--- config.mk ---
export PLATFORM = ihp-sg13g2
export DESIGN_NAME = noc_wr_scheduler
export DESIGN_NICKNAME = d
export VERILOG_FILES = /design/src/rtl/noc_sched_pkg.sv /design/src/rtl/sched_desc_fifo.sv /design/src/rtl/noc_wr_scheduler.sv
export SDC_FILE = /design/constraint.sdc
export NUM_CORES = 1
export LEC_CHECK = 0
export BUFFER_PORTS_ARGS = -buffer_cell sg13g2_buf_2
export CAP_MARGIN = 20
export CORE_ASPECT_RATIO = 1.5
export CORE_UTILIZATION = 55
export CTS_CLUSTER_DIAMETER = 40
export DETAILED_ROUTE_END_ITERATION = 10
export GPL_ROUTABILITY_DRIVEN = 0
export PLACE_DENSITY = 0.81
export SYNTH_ARGS = -nofsm -noshare
export SYNTH_HDL_FRONTEND = slang
export SYNTH_SLANG_ARGS = --single-unit
export TNS_END_PERCENT = 5
--- constraint.sdc ---
create_clock -name M_AXI_ACLK -period 1.95 [get_ports M_AXI_ACLK]
set_clock_uncertainty 0.05 [all_clocks]
set_input_delay 0.195 -clock M_AXI_ACLK [delete_from_list [all_inputs] [get_ports M_AXI_ACLK]]
set_output_delay 0.195 -clock M_AXI_ACLK [all_outputs]
set_load 0.005 [all_outputs]
--- src/rtl/noc_sched_pkg.sv ---
// Shared state encoding, descriptor layout and round-robin pick for the NoC write scheduler.
package noc_sched_pkg;

  typedef enum logic [1:0] {
    IDLE,
    INIT,
    DATA,
    WAIT_DONE
  } sched_state_e;

  typedef struct packed {
    logic [7:0]  port_id;
    logic [31:0] len;
    logic [31:0] addr;
  } sched_desc_t;

  // First set bit of req_mask after 'last', wrapping within n requesters (n <= 8).
  function automatic logic [2:0] rr_pick(input logic [7:0]  req_mask,
                                         input logic [2:0]  last,
                                         input int unsigned n);
    logic [2:0] pick;
    logic [2:0] idx;
    logic       found;
    pick  = '0;
    found = 1'b0;
    for (int unsigned k = 1; k <= 8; k++) begin
      idx = 3'((32'(last) + k) % n);
      if (!found && (k <= n) && req_mask[idx]) begin
        pick  = idx;
        found = 1'b1;
      end
    end
    return pick;
  endfunction

endpackage

--- src/rtl/sched_desc_fifo.sv ---
// Per-source descriptor queue; the head is presented combinationally so a pop
// in the same cycle as a push still returns the older entry.
module sched_desc_fifo
  import noc_sched_pkg::*;
#(
  parameter int DEPTH = 4
) (
  input  logic        clk_i,
  input  logic        rst_i,
  input  logic        push_i,
  input  logic        pop_i,
  input  sched_desc_t din_i,
  output sched_desc_t dout_o,
  output logic        full_o,
  output logic        empty_o
);

  localparam int AW = $clog2(DEPTH);

  sched_desc_t mem_q [DEPTH];
  logic [AW:0] wr_ptr_q;
  logic [AW:0] rd_ptr_q;

  always_ff @(posedge clk_i) begin
    if (rst_i) begin
      wr_ptr_q <= '0;
      rd_ptr_q <= '0;
    end else begin
      if (push_i && !full_o) wr_ptr_q <= wr_ptr_q + (AW+1)'(1);
      if (pop_i && !empty_o) rd_ptr_q <= rd_ptr_q + (AW+1)'(1);
    end
  end

  always_ff @(posedge clk_i) begin
    if (push_i && !full_o) mem_q[wr_ptr_q[AW-1:0]] <= din_i;
  end

  assign dout_o  = mem_q[rd_ptr_q[AW-1:0]];
  assign empty_o = (wr_ptr_q == rd_ptr_q);
  assign full_o  = (wr_ptr_q[AW] != rd_ptr_q[AW]) &&
                   (wr_ptr_q[AW-1:0] == rd_ptr_q[AW-1:0]);

endmodule

--- src/rtl/noc_wr_scheduler.sv ---
// Round-robin write-message scheduler feeding the AXI NoC master.
//   IDLE      | waiting for any queued descriptor; grants and pops on exit
//   INIT      | INIT_AXI_TXN pulse toward the master
//   DATA      | streaming the granted source's beats
//   WAIT_DONE | all beats sent, waiting for TXN_DONE
module noc_wr_scheduler
  import noc_sched_pkg::*;
#(
  parameter int NUM_SRC    = 4,
  parameter int FIFO_DEPTH = 4,
  parameter int MAX_LEN    = 16,
  parameter int INIT_PULSE = 4
) (
  input  logic                       M_AXI_ACLK,
  input  logic                       M_AXI_ARESET,
  input  logic [NUM_SRC-1:0]         S_REQ_VALID,
  output logic [NUM_SRC-1:0]         S_REQ_READY,
  input  logic [8*NUM_SRC-1:0]       S_REQ_PORT_ID,
  input  logic [32*NUM_SRC-1:0]      S_REQ_LEN,
  input  logic [32*NUM_SRC-1:0]      S_REQ_ADDR,
  input  logic [32*NUM_SRC-1:0]      S_DATA,
  input  logic [NUM_SRC-1:0]         S_DATA_VALID,
  output logic [NUM_SRC-1:0]         S_DATA_READY,
  input  logic                       WDATA_READY,
  input  logic                       TXN_DONE,
  output logic                       INIT_AXI_TXN,
  output logic [7:0]                 PORT_ID_WR,
  output logic [31:0]                MSG_LENGTH_WR,
  output logic [31:0]                INPUT_WADDR,
  output logic [31:0]                INPUT_WDATA,
  output logic [$clog2(NUM_SRC)-1:0] GRANT_ID,
  output logic                       BUSY,
  output logic [NUM_SRC-1:0]         LEN_ERR
);

  localparam int GW = $clog2(NUM_SRC);
  localparam int BW = $clog2(MAX_LEN) + 1;
  localparam int IW = $clog2(INIT_PULSE + 1);

  sched_desc_t        fifo_din  [NUM_SRC];
  sched_desc_t        fifo_dout [NUM_SRC];
  logic [NUM_SRC-1:0] fifo_full;
  logic [NUM_SRC-1:0] fifo_empty;
  logic [NUM_SRC-1:0] fifo_push;
  logic [NUM_SRC-1:0] fifo_pop;
  logic [NUM_SRC-1:0] len_ok;
  logic [NUM_SRC-1:0] req_acc;

  sched_state_e       state_q, state_d;
  logic [GW-1:0]      grant_q, grant_d;
  logic [GW-1:0]      last_q, last_d;
  logic [7:0]         port_q, port_d;
  logic [31:0]        len_q, len_d;
  logic [31:0]        addr_q, addr_d;
  logic [31:0]        wdata_q, wdata_d;
  logic [BW-1:0]      beat_q, beat_d;
  logic [IW-1:0]      icnt_q, icnt_d;
  logic               init_q, init_d;
  logic [NUM_SRC-1:0] lerr_q;

  logic [GW-1:0]      pick;
  logic               xfer;
  sched_desc_t        head;

  for (genvar i = 0; i < NUM_SRC; i++) begin : g_src
    assign fifo_din[i] = '{port_id: S_REQ_PORT_ID[8*i +: 8],
                           len:     S_REQ_LEN[32*i +: 32],
                           addr:    S_REQ_ADDR[32*i +: 32]};
    // Bad lengths are handshaken away so a source never stalls on them.
    assign len_ok[i]    = (S_REQ_LEN[32*i +: 32] != '0) &&
                          (S_REQ_LEN[32*i +: 32] <= 32'(MAX_LEN));
    assign req_acc[i]   = S_REQ_VALID[i] & ~fifo_full[i];
    assign fifo_push[i] = req_acc[i] & len_ok[i];

    sched_desc_fifo #(.DEPTH(FIFO_DEPTH)) u_fifo (
      .clk_i   (M_AXI_ACLK),
      .rst_i   (M_AXI_ARESET),
      .push_i  (fifo_push[i]),
      .pop_i   (fifo_pop[i]),
      .din_i   (fifo_din[i]),
      .dout_o  (fifo_dout[i]),
      .full_o  (fifo_full[i]),
      .empty_o (fifo_empty[i])
    );
  end

  assign S_REQ_READY = ~fifo_full;
  assign pick        = GW'(rr_pick(8'(~fifo_empty), 3'(last_q), NUM_SRC));
  assign head        = fifo_dout[pick];
  assign xfer        = (state_q == DATA) && S_DATA_VALID[grant_q] && WDATA_READY;

  always_comb begin
    S_DATA_READY = '0;
    if (state_q == DATA) S_DATA_READY[grant_q] = WDATA_READY;
  end

  always_comb begin
    state_d  = state_q;
    grant_d  = grant_q;
    last_d   = last_q;
    port_d   = port_q;
    len_d    = len_q;
    addr_d   = addr_q;
    wdata_d  = wdata_q;
    beat_d   = beat_q;
    icnt_d   = icnt_q;
    init_d   = 1'b0;
    fifo_pop = '0;
    case (state_q)
      IDLE: begin
        if (|(~fifo_empty)) begin
          fifo_pop[pick] = 1'b1;
          grant_d        = pick;
          port_d         = head.port_id;
          len_d          = head.len;
          addr_d         = head.addr;
          beat_d         = head.len[BW-1:0];
          icnt_d         = IW'(INIT_PULSE);
          state_d        = INIT;
        end
      end
      INIT: begin
        if (icnt_q != '0) begin
          init_d = 1'b1;
          icnt_d = icnt_q - 1'b1;
        end else begin
          state_d = DATA;
        end
      end
      DATA: begin
        if (xfer) begin
          wdata_d = S_DATA[32*grant_q +: 32];
          beat_d  = beat_q - 1'b1;
          if (beat_q == BW'(1)) state_d = WAIT_DONE;
        end
      end
      WAIT_DONE: begin
        if (TXN_DONE) begin
          last_d  = grant_q;
          state_d = IDLE;
        end
      end
      default: state_d = IDLE;
    endcase
  end

  always_ff @(posedge M_AXI_ACLK) begin
    if (M_AXI_ARESET) begin
      state_q <= IDLE;
      grant_q <= '0;
      last_q  <= GW'(NUM_SRC - 1);
      port_q  <= '0;
      len_q   <= '0;
      addr_q  <= '0;
      wdata_q <= '0;
      beat_q  <= '0;
      icnt_q  <= '0;
      init_q  <= 1'b0;
      lerr_q  <= '0;
    end else begin
      state_q <= state_d;
      grant_q <= grant_d;
      last_q  <= last_d;
      port_q  <= port_d;
      len_q   <= len_d;
      addr_q  <= addr_d;
      wdata_q <= wdata_d;
      beat_q  <= beat_d;
      icnt_q  <= icnt_d;
      init_q  <= init_d;
      lerr_q  <= req_acc & ~len_ok;
    end
  end

  assign INIT_AXI_TXN  = init_q;
  assign PORT_ID_WR    = port_q;
  assign MSG_LENGTH_WR = len_q;
  assign INPUT_WADDR   = addr_q;
  assign INPUT_WDATA   = wdata_q;
  assign GRANT_ID      = grant_q;
  assign BUSY          = (state_q != IDLE);
  assign LEN_ERR       = lerr_q;

endmodule

Yosys cells after proc, flatten, opt, wreduce, memory -nomap -nowiden. Memories as Yosys holds them, arrays and structs flattened. A register that Yosys moved wholly into a read port is not among the register bits. Index checks and enable logic that the tools add are counted. W data, S select, Z words.

$lt $le $gt $ge: 13. Mux-type cells: 56. Bitwise operators: 20. Reduce and logical (&&, ||, !) cells: 51. Shift-type cells: 1. Equality and inequality tests: 22. Add/sub/neg operators: 14.

Operators with widths (number): $bmux W72 S2 (1); $mux W72 (2); $le A32 B5 Y1 const B (4); $reduce_bool A32 Y1 (4); $shiftx A128 B8 Y32 (1); $mux W2 (17); $add A3 B1 Y3 const B (8); $logic_and A1 B1 Y1 (23); $mux W1 (19); $lt A2 B4 Y1 const B (4); $not A4 Y4 (4); $eq A3 B3 Y1 (4); $mux W4 (3); $logic_not A1 Y1 (11); $bmux W1 S2 (5); $mux W5 (2); $ne A2 B2 Y1 const B (5); $pmux W5 S2 (1); $and A1 B1 Y1 (8); $and A4 B4 Y4 (2); $eq A2 B2 Y1 (4); $pmux W2 S4 (1); $lt A2 B3 Y1 const B (2); $mux W3 (2); 23 further kinds (40).

Output and inout bits: 120. Input port bits: 428. Bits in writable memories: 1152. Word-level logic and storage cells: 200. Memories: 4. Register bits: 147.

Memory list: g_src[0].u_fifo.mem_q (words 4, width 72, rd ports 1, clocked after Yosys merged registers in 1, wr ports 1, RTL line sched_desc_fifo.sv:20) `sched_desc_t mem_q [DEPTH];`; g_src[1].u_fifo.mem_q (words 4, width 72, rd ports 1, clocked after Yosys merged registers in 1, wr ports 1, RTL line sched_desc_fifo.sv:20); g_src[2].u_fifo.mem_q (words 4, width 72, rd ports 1, clocked after Yosys merged registers in 1, wr ports 1, RTL line sched_desc_fifo.sv:20); g_src[3].u_fifo.mem_q (words 4, width 72, rd ports 1, clocked after Yosys merged registers in 1, wr ports 1, RTL line sched_desc_fifo.sv:20).

Longest topological paths before layout. Gate-level depths: netlist of the first run.

Depth after elaboration: 23. Mapped depth: 13. Depth with buffers taken out: 7.

By module. From an unflattened synthesis of the first run, not the netlist that was laid out.

Cells, all modules: 3859. Area, all modules: 111725.2 µm².

By module, submodules not included: sched_desc_fifo (cells each 741, times used 4, area an instance 24144.2 µm², seq. area each 14500.7 µm²); noc_wr_scheduler (cells each 895, times used 1, area an instance 15148.3 µm², seq. area each 6025.6 µm²).

Worst setup path before layout of the first run. No wires, ideal clock.

Path type: reg-to-reg. From: reg g_src[3].u_fifo.wr_ptr_q[0]. To: reg (tool-made name). Library setup time: 126 ps. Arrival time: 1450 ps. Slack: 323 ps. Clock period less this slack: 1627 ps. Buffers on the path: 6. Required time: 1774 ps. Stages on the path, launching flop included: 14. Cell sequence: dfrbpq_1 buf_8 xnor2_1 nand3b_1 buf_2 a221oi_1 nor3_2 buf_8 nor4_2 buf_8 buf_16 buf_16 nand3_1 a21oi_1.

RTL lines: start: declaration (RTL line sched_desc_fifo.sv:21) `logic [AW:0] wr_ptr_q;`; start signal: assignment (RTL line sched_desc_fifo.sv:29) `if (push_i && !full_o) wr_ptr_q <= wr_ptr_q + (AW+1)'(1);`.

Final worst setup path of the first run.
From: in S_REQ_LEN[64]. To: mem g_src[2].u_fifo.mem_q[1][20] (netlist name).

Word-level cells in the longest chain between the ends: 6. Elaborated cells on any way between the ends: 7. Classes of those cells: order compare (1); mux (2); bitwise (1); reduce/logical (3).

RTL lines: start: declaration (RTL line noc_wr_scheduler.sv:19) `input logic [32*NUM_SRC-1:0] S_REQ_LEN,`; $le A32 B5 Y1 or $reduce_bool A32 Y1 (tied branches) (RTL line noc_wr_scheduler.sv:71, noc_wr_scheduler.sv:70); $logic_and A1 B1 Y1 (*) (RTL line noc_wr_scheduler.sv:70) `assign len_ok[i] = (S_REQ_LEN[32*i +: 32] != '0) &&`; $and A1 B1 Y1 (*) (RTL line noc_wr_scheduler.sv:73) `assign fifo_push[i] = req_acc[i] & len_ok[i];`; $logic_and A1 B1 Y1 (*) (RTL line sched_desc_fifo.sv:35) `if (push_i && !full_o) mem_q[wr_ptr_q[AW-1:0]] <= din_i;`; $mux W1 (*) (RTL line sched_desc_fifo.sv:35); $mux W1 (not written as such) (*) (RTL line sched_desc_fifo.sv:35); end: declaration (RTL line sched_desc_fifo.sv:20).

Mark *: on every way between the ends. The rest lies on a longest branch, timed or not.

==> summary by stage, run 1 <==
Status
The flow ran to the end, but the final reports show violations. The final reports fail on fanout limit.

GRT
The first global-routing pass estimated 324000 um of wire. The maximum number of pins on one net before global-route repair is 17. In the global route stage, Metal4 resource usage came out at 0.00481. The global-route congestion overflow total is 0. The initial antenna violation count is 0. The Metal3 usage in global routing is 0.200.

After global routing, the most crowded layer is Metal2. The number of global-route vias before repair is 40.1k. Across every metal layer, demand over resource in global routing totals 0.126. In the global route stage, Metal2 resource usage came out at 0.309.

Cells and area
Counting the fill cells in the layout gives 7108. The diode insertion count for antenna repair is 0. The finished cells cover 137000 um^2. The total number of nets in the final design is 6794. The area growth from synthesis to layout is 30.7%. The share of cells above drive strength 1 is 0.178.

Floorplan
The initial core utilization is 0.553. In this run the horizontal extent of the chip is 391 um. Row generation in the floorplan step produced 141 rows. The die outline area is 223000 um^2. The floorplan step defined a core boundary enclosing 190000 um^2. The die is 570 um tall.

The well tap count is 0. 548 I/O pins were placed.

Worst setup path
The signal on the critical path passes through dlygate4sd3_1 > buf_2 > nor4_1 > xor2_1 > nor3_2 > buf_4 > and2_1 > nand2_1 > or2_1 > buf_4 > buf_2 > mux2_1. The critical path contains buffers and inverters numbering 5 combined. STA classifies the critical path startpoint as an input pin. In this design, the stage delay of the slowest critical-path cell is 370 ps. The slowest cell on the critical path is sg13g2_dlygate4sd3_1. In this run the worst path has a maximum fanout of 8. The kind of critical path is input pin to flip-flop.

For the worst setup path, the data required time is 2200 ps. Data arrives at the worst endpoint at 2200 ps. Broken down by cell family, the worst path's largest delay share belongs to buffers and inverters. STA classifies the critical path endpoint as a flip-flop.

STA
Setup repair after global routing could not meet its margin everywhere. The final count of negative-setup-slack endpoints is 0. At the pin with the least slew margin, the transition time is 447 ps. The share of the clock period used by the worst path after layout is 0.996.

After layout, the minimum clock period comes to 1940 ps. The max-fanout violation count is 1. The worst relative slew slack is 0.822. The maximum clock frequency is 0.515 GHz. The final number of max-transition violations came to 0.

The final hold violation count is 0. After routing, the total negative slack on setup checks comes to 0 ps.

Route
The routed length per placed instance is 34.5 um. The first routing iteration left 2042 violations. The routed design uses 98400 um of Metal3 wire. The number of vias per cell is 5.83. The routed length on Metal4 is 7420 um. The count of TritonRoute iterations in the first routing pass is 5. The count of vias placed by the detailed router is 37.5k. For this run, design rule violations remaining after detail routing come to 0.

Once detail routing completed, the nets flagged for antenna violations numbered 0. The final wirelength is 222000 um. The detailed router put a total of 116000 um of wire on Metal2.

Synthesis
The register bit count reported by yosys is 1307. The cell count after synthesis is 3905. The share of the Yosys chip area taken by registers is 0.611. The most used flip-flop cell after synthesis is sg13g2_dfrbpq_1. Sorting the synthesized cells by area gives the leading types as sg13g2_dfrbpq_1 61%, sg13g2_mux2_1 14%, sg13g2_mux4_1 12%, sg13g2_and2_1 2.8%, sg13g2_nand2_1 1.2%. In this run, distinct cell masters in the synthesized netlist total 34. For this run, the number of Yosys warnings is 1. By count the netlist is led by 1307 x sg13g2_dfrbpq_1, 790 x sg13g2_mux2_1, 329 x sg13g2_and2_1, 326 x sg13g2_mux4_1, 166 x sg13g2_nand2_1. Summing every instance area after synthesis gives 105000 um^2.

The cell type with the largest total area after synthesis is sg13g2_dfrbpq_1. The dominant cell by count in the synthesized netlist is sg13g2_dfrbpq_1. The share of synthesized area in the top cell type comes to 0.611. The average cell area after synthesis is 26.8 um^2.

Worst hold path
The worst hold path belongs to the class input pin to flip-flop.

Clocking
The clock root buffer is sg13g2_buf_16. The H-tree was split into 5 levels. The TritonCTS clock tree is done. The insertion delay to the later sink of the worst-skew pair is 430 ps. The clock passes through at most 4 buffers. CTS saw 1307 sinks. The number of buffers created by CTS is 230. Clock-pin slew was measured on the worst setup and hold paths at 20 ps.

Power and ir drop
The total power divided by cell area is 519 nW/um^2. The leakage power is 4480 nW. The largest voltage drop on the vdd net is 11.4 mV.

Placed design
The placed instances occupy a cell area of 122000 um^2. Detailed placement finished with a half-perimeter wire length of 168000 um. The number of buffers inserted by port buffering is 547.

Run
Across the run, the number of max-cap violations was 0.
==> stage by stage <==
| step | std cells | setup slack [ps] | utilization | hold slack (ps) | total power [mW] |
|---|---|---|---|---|---|
| 4_1_cts | 6424 | 13.3 | 0.721 | 2.07 | 70.9 |
| 6_report | 6437 | 7.40 | 0.722 | 75.9 | 71.0 |
| 3_3_place_gp | 5933 | -299 | 0.643 | 213 | 43.1 |
| 3_5_place_dp | 5933 | -319 | 0.643 | 214 | 43.2 |
| 2_1_floorplan | 5211 | 323 | - | 204 | 41.1 |
| 5_1_grt | 6437 | -38.5 | 0.722 | 4.61 | 72.5 |
==> where the power goes <==
group / total [mW] / switching [mW] / internal (mW)
registers: 37.7 / 0.384 / 37.4
logic: 5.68 / 2.68 / 3.00
clock network: 27.6 / 8.63 / 19.0
total: 71.0 / 11.7 / 59.3
==> per-layer routing <==
layer   vias up  part of all wire
Metal3      838              0.44
Metal2    17414              0.52
Metal5        -           0.00010
Metal4        6             0.033
Metal1    19242                 -
==> cells by family after synthesis <==
logic type	Yosys count	share of synthesized area
AO/OA/AOI/OAI	294	0.0295
XOR/XNOR	33	0.00457
buffers and inverters	385	0.0345
flip-flops	1307	0.611
multiplexers	1116	0.255
other	1	0.0000693
AND/OR/NAND/NOR	769	0.0647
==> state kept, by name (all words and copies together), names as in the netlist, named ones only <==
register	flops
g_src.u_fifo.mem_q	1152
INPUT_WDATA	32
beat_q	5
icnt_q	3
GRANT_ID	2
g_src.u_fifo.wr_ptr_q	12
INIT_AXI_TXN	1
LEN_ERR	4
g_src.u_fifo.rd_ptr_q	12
PORT_ID_WR	8
MSG_LENGTH_WR	32
state_q	2
last_q	2
INPUT_WADDR	32
==> final cells by class <==
| cell class | count | area [um^2] | area share |
|---|---|---|---|
| sequential | 1307 | 64000 | 0.468 |
| multi-input combinational | 2212 | 37200 | 0.271 |
| timing repair buffer | 1274 | 14200 | 0.104 |
| clock buffer | 262 | 11500 | 0.0841 |
| tie | 1307 | 9490 | 0.0693 |
| clock inverter | 41 | 270 | 0.00197 |
| inverter | 34 | 185 | 0.00135 |
==> final timing paths <==
check	start	endpoint	slack, ps	cells after the start
setup / recovery	S_REQ_LEN[64]	g_src[2].u_fifo.mem_q[1][20]	7	12
hold reg to reg	g_src[3].u_fifo.mem_q[2][60]	g_src[3].u_fifo.mem_q[2][60]	220	1
setup reg to reg	g_src[2].u_fifo.wr_ptr_q[1]	INPUT_WADDR[30]	70	12
hold / removal	S_REQ_LEN[98]	g_src[3].u_fifo.mem_q[2][34]	80	3
==> repair_timing <==
item,in CTS,in global routing
setup buffers,2,15
pin swaps,2,11
endpoints found under the setup margin,22,393
endpoints found under the hold margin,707,0
resized for setup,4,31
hold buffers,186,0
==> tightest hold or removal path: stages <==
cell	delay (ps)
sg13g2_buf_2	60
sg13g2_buf_1	120
sg13g2_mux2_1	130
==> layout by cell type (no fill, tap or decap), types with 6 or more instances in the layout <==
cell type,netlist,layout
sg13g2_buf_2,129,658
sg13g2_nand4_1,7,7
sg13g2_buf_16,2,248
sg13g2_a21oi_1,119,117
sg13g2_nand2b_1,7,7
sg13g2_xor2_1,21,21
sg13g2_tiehi,1,1307
sg13g2_nand2_1,166,163
sg13g2_a21o_1,7,7
sg13g2_dfrbpq_2,0,6
sg13g2_nand3b_1,8,8
sg13g2_mux2_1,790,789
sg13g2_buf_4,59,102
sg13g2_buf_1,152,248
sg13g2_dlygate4sd3_1,0,186
sg13g2_nor3_2,4,7
sg13g2_dfrbpq_1,1307,1301
sg13g2_a221oi_1,71,71
sg13g2_xnor2_1,12,12
sg13g2_nand3_1,26,26
sg13g2_buf_8,9,94
sg13g2_o21ai_1,90,90
sg13g2_inv_1,34,59
sg13g2_and2_1,329,329
sg13g2_nor2b_1,117,115
sg13g2_a22oi_1,6,6
sg13g2_inv_2,0,11
sg13g2_nor2_1,38,37
sg13g2_nor3_1,22,19
sg13g2_nor4_1,30,30
sg13g2_mux4_1,326,326
Note: power is estimated with default switching activity, not from simulation.
==> inputs of run 2 (changes only) <==
PLACE_DENSITY = 0.8   (was 0.81)
SYNTH_HIERARCHICAL = 1   (was default)
==> run 2 against run 1 <==
Net effect: clock-buffer cell count up 9; first-iteration DRC count rose by 16%; sequential power is 3% lower; power decreased by 5.9%; global-route usage rose by 0.50 points; core utilization grew 0.92 points; the flow finishes with violations (fanout limit, setup timing).
==> summary by stage, run 2 <==
Clocking
The maximum number of buffers from clock root to sink is 4. CTS placed an instance of sg13g2_buf_16 at the clock tree root. Clock-pin slew was measured on the worst setup and hold paths at 20 ps. TritonCTS built the clock tree. TritonCTS created 242 clock buffers. The number of levels the H-tree was split into is 5. At the later pin of the worst-skew pair, clock insertion delay measures 440 ps. The clock drives 1307 sinks.

Floorplan
From bottom edge to top edge, the die measures 587 um. The well tap count is 0. The die outline area is 237000 um^2. Row generation in the floorplan step produced 145 rows.

The overall die width is 403 um. During I/O placement, the number of pins put on the boundary was 548. The area of the core region is 202000 um^2. For this configuration, the core starts out at a cell density of 0.554.

Synthesis
The basic-gate share of the synthesized area counting and, or, nand and nor cells is 0.0274. The largest family of logic cells by synthesized area is multiplexers. Measured against the total synthesized area, the mux share comes to 0.310. Synthesis produced a netlist whose cell count is 3859. Ranked by instance count, the synthesized netlist is headed by 1307 x sg13g2_dfrbpq_1, 1211 x sg13g2_mux2_1, 325 x sg13g2_mux4_1, 165 x sg13g2_nand2_1, 145 x sg13g2_a21oi_1. The dominant cell by count in the synthesized netlist is sg13g2_dfrbpq_1. The summed instance area of the synthesized netlist is 112000 um^2. In the synthesized netlist the dominant register cell turns out to be sg13g2_dfrbpq_1. In this run the mean area of a mapped cell was 29.0 um^2. The xor-xnor portion of the synthesized cell area is 0.00273. Sorting the synthesized cells by area gives the leading types as sg13g2_dfrbpq_1 57%, sg13g2_mux2_1 20%, sg13g2_mux4_1 11%, sg13g2_buf_16 2.8%, sg13g2_buf_8 1.6%. The share of the Yosys chip area taken by registers is 0.573. The register bit count reported by yosys is 1307. Of the post-synthesis cell area, the dominant cell type holds 0.573.

The distinct cell type count after synthesis is 41. The total of warnings raised by yosys is 7. The synthesized-area fraction occupied by ao, oa, aoi and oai cells is 0.0297.

sg13g2_dfrbpq_1 takes more of the synthesized area than any other cell.

Worst setup path
The worst register-to-register path begins at GRANT_ID[0]. The data arrival time of the critical path is 2260 ps. The cell type with the highest occurrence count on the critical path is sg13g2_buf_2. The startpoint kind of the worst setup timing path is an input pin. Along the worst path, the maximum fanout reaches 8. The worst setup path is captured at a flip-flop. Walking the worst path, the cells encountered are dlygate4sd3_1 > buf_2 > nor4_2 > buf_2 > nand4_1 > nor4_2 > buf_2 > and2_2 > nand2_2 > nor3_2 > buf_8 > buf_2 > buf_8 > mux2_1. STA puts the critical path data required time at 2220 ps. The worst setup path startpoint is S_REQ_LEN[6]. The delay of the slowest cell on the worst path is 360 ps.

The critical path is of the input pin to flip-flop type. The slowest cell on the critical path is sg13g2_dlygate4sd3_1.

GRT
The first global-routing pass estimated 356000 um of wire. The number of global-route vias before repair came to 43.3k. The global-route congestion overflow total is 0. Across every metal layer, demand over resource in global routing totals 0.131. The maximum number of pins on one net before global-route repair is 17.

The initial antenna violation count is 7.

STA
The max-fanout violation count is 1. Setup repair after global routing could not meet its margin everywhere. In the finished design, the share of the clock period the worst path needs comes to 1.02.

The final number of max-transition violations came to 0. The maximum clock frequency is 0.502 GHz. Measured against its own limit, the worst slew margin works out to 0.823.

The final total negative setup slack is -1170 ps. The clock period minus worst slack is 1990 ps. For the pin with the worst max-slew slack, the measured transition is 443 ps. The tightest hold path in the finished design has a slack of 86.9 ps. The final count of negative-setup-slack endpoints is 62. The final hold violation count is 0. The final worst-path setup slack is -42.3 ps.

Status
The run finished, with violations left. The final reports fail on fanout limit, setup timing.

Cells and area
The growth of design area from synthesis to finish is 31.9%. The diode insertion count for antenna repair is 0. The register with the most flip-flops in the layout has 1152 of them.

In the final layout, the share of cells above drive strength 1 is 0.195. Leaving out fill and tap cells, the most frequent cells in the layout are 1307 x sg13g2_tiehi, 1299 x sg13g2_dfrbpq_1, 1211 x sg13g2_mux2_1, 676 x sg13g2_buf_2, 336 x sg13g2_dlygate4sd3_1. The total number of nets in the final design is 7142.

The library cell used most frequently in the layout, excluding fill and tap cells, is sg13g2_tiehi.

Route
The count of TritonRoute iterations in the first routing pass is 5. The amount of wire on Metal3 after detailed routing is 108000 um. Detailed routing inserted a total of 40.8k vias. The initial DRC count is 2365. The routed length on Metal4 is 7550 um.

In the routed design, unresolved DRC markers number 0. The final layout contains routed wiring with a total length of 250000 um. The length of routed wiring on Metal2 is 135000 um. The residual antenna-violating net count after detailed routing is 0. Dividing the detail-routed via count by the number of cells gives 6.00. Dividing the detail-routed wire length by the instance count gives 36.7 um.

Power and ir drop
The design draws 66.8 mW. Dividing total power by cell area gives a power density of 453 nW/um^2. IR analysis of the VDD net gives a maximum drop of 10.6 mV. Summed over all cells, the static leakage comes to 4750 nW.

Worst hold path
The critical hold path startpoint is S_REQ_LEN[0]. The worst hold path belongs to the class input pin to flip-flop.

Run
The max-cap violation count is 0.

Placed design
Input and output buffers added on the ports amount to 547. The wire-length estimate of the detail-placed layout is 188000 um. The post-placement setup slack is -612 ps.
## run 2: cell types whose count changed in the layout (fill, tap and decap cells not counted), sizes merged, moves of 13 or more
| cell | before | now |
|---|---|---|
| nor2b | 117 | 13 |
| o21ai | 90 | 103 |
| a21oi | 120 | 146 |
| or3 | 5 | 21 |
| buf | 1350 | 1535 |
| inv | 75 | 94 |
| nand3 | 26 | 13 |
| and2 | 329 | 13 |
| dlygate4sd3 | 186 | 336 |
| mux2 | 790 | 1226 |
## run 2: kinds of logic after synthesis
family	count (synthesis)
compound gates	323
xor+xnor	21
buf+inv	317
flops	1307
mux	1551
other cells	5
simple gates	335
## run 2: routing by layer
metal / GRT usage / share of wire
Metal3: 0.205 / 0.43
Metal4: 0.00378 / 0.030
Metal2: 0.326 / 0.54
Metal5: 0 / 0.00043
## run 2: timing repair
action                                  4_1_cts  5_1_grt
endpoints found under the setup margin      313      579
pin swaps                                     2       29
endpoints found under the hold margin      1083       22
setup buffers                                 4       24
hold buffers                                299       37
resized for setup                             7       49
## run 2: metrics by stage
stage	instance area, um^2	std cells	util
2_1_floorplan	121000	5161	-
3_3_place_gp	129000	6108	0.640
3_5_place_dp	129000	6108	0.640
4_1_cts	146000	6750	0.726
5_1_grt	147000	6809	0.731
6_report	147000	6809	0.731
## run 2: final cells by class
type | count | area [um^2]
clock inverter | 68 | 475
tie | 1307 | 9490
timing repair buffer | 1600 | 19800
inverter | 26 | 143
clock buffer | 271 | 11900
multi-input combinational | 2230 | 41500
sequential | 1307 | 64000
fill | 7387 | 54100
## run 2: where the power goes
group          internal (mW)  switching [mW]  total [mW]
Combinational          0.719           0.930        1.65
Sequential              36.4          0.0167        36.4
Clock                   19.7            9.05        28.8
## run 2: worst max-delay path: cells and delay by family
family	cells	cell delay (ps)
buffers and inverters	7	1060
multiplexers	1	160
AND/OR/NAND/NOR	6	830
## run 2: path summary, 6_finish.rpt
kind,endpoint,slack [ps],cells past startpoint
max,g_src[0].u_fifo/mem_q[3][10],-40,14
max reg2reg,INPUT_WDATA[0],20,7
min reg2reg,INPUT_WDATA[12],250,2
min,g_src[0].u_fifo/mem_q[1][32],90,3
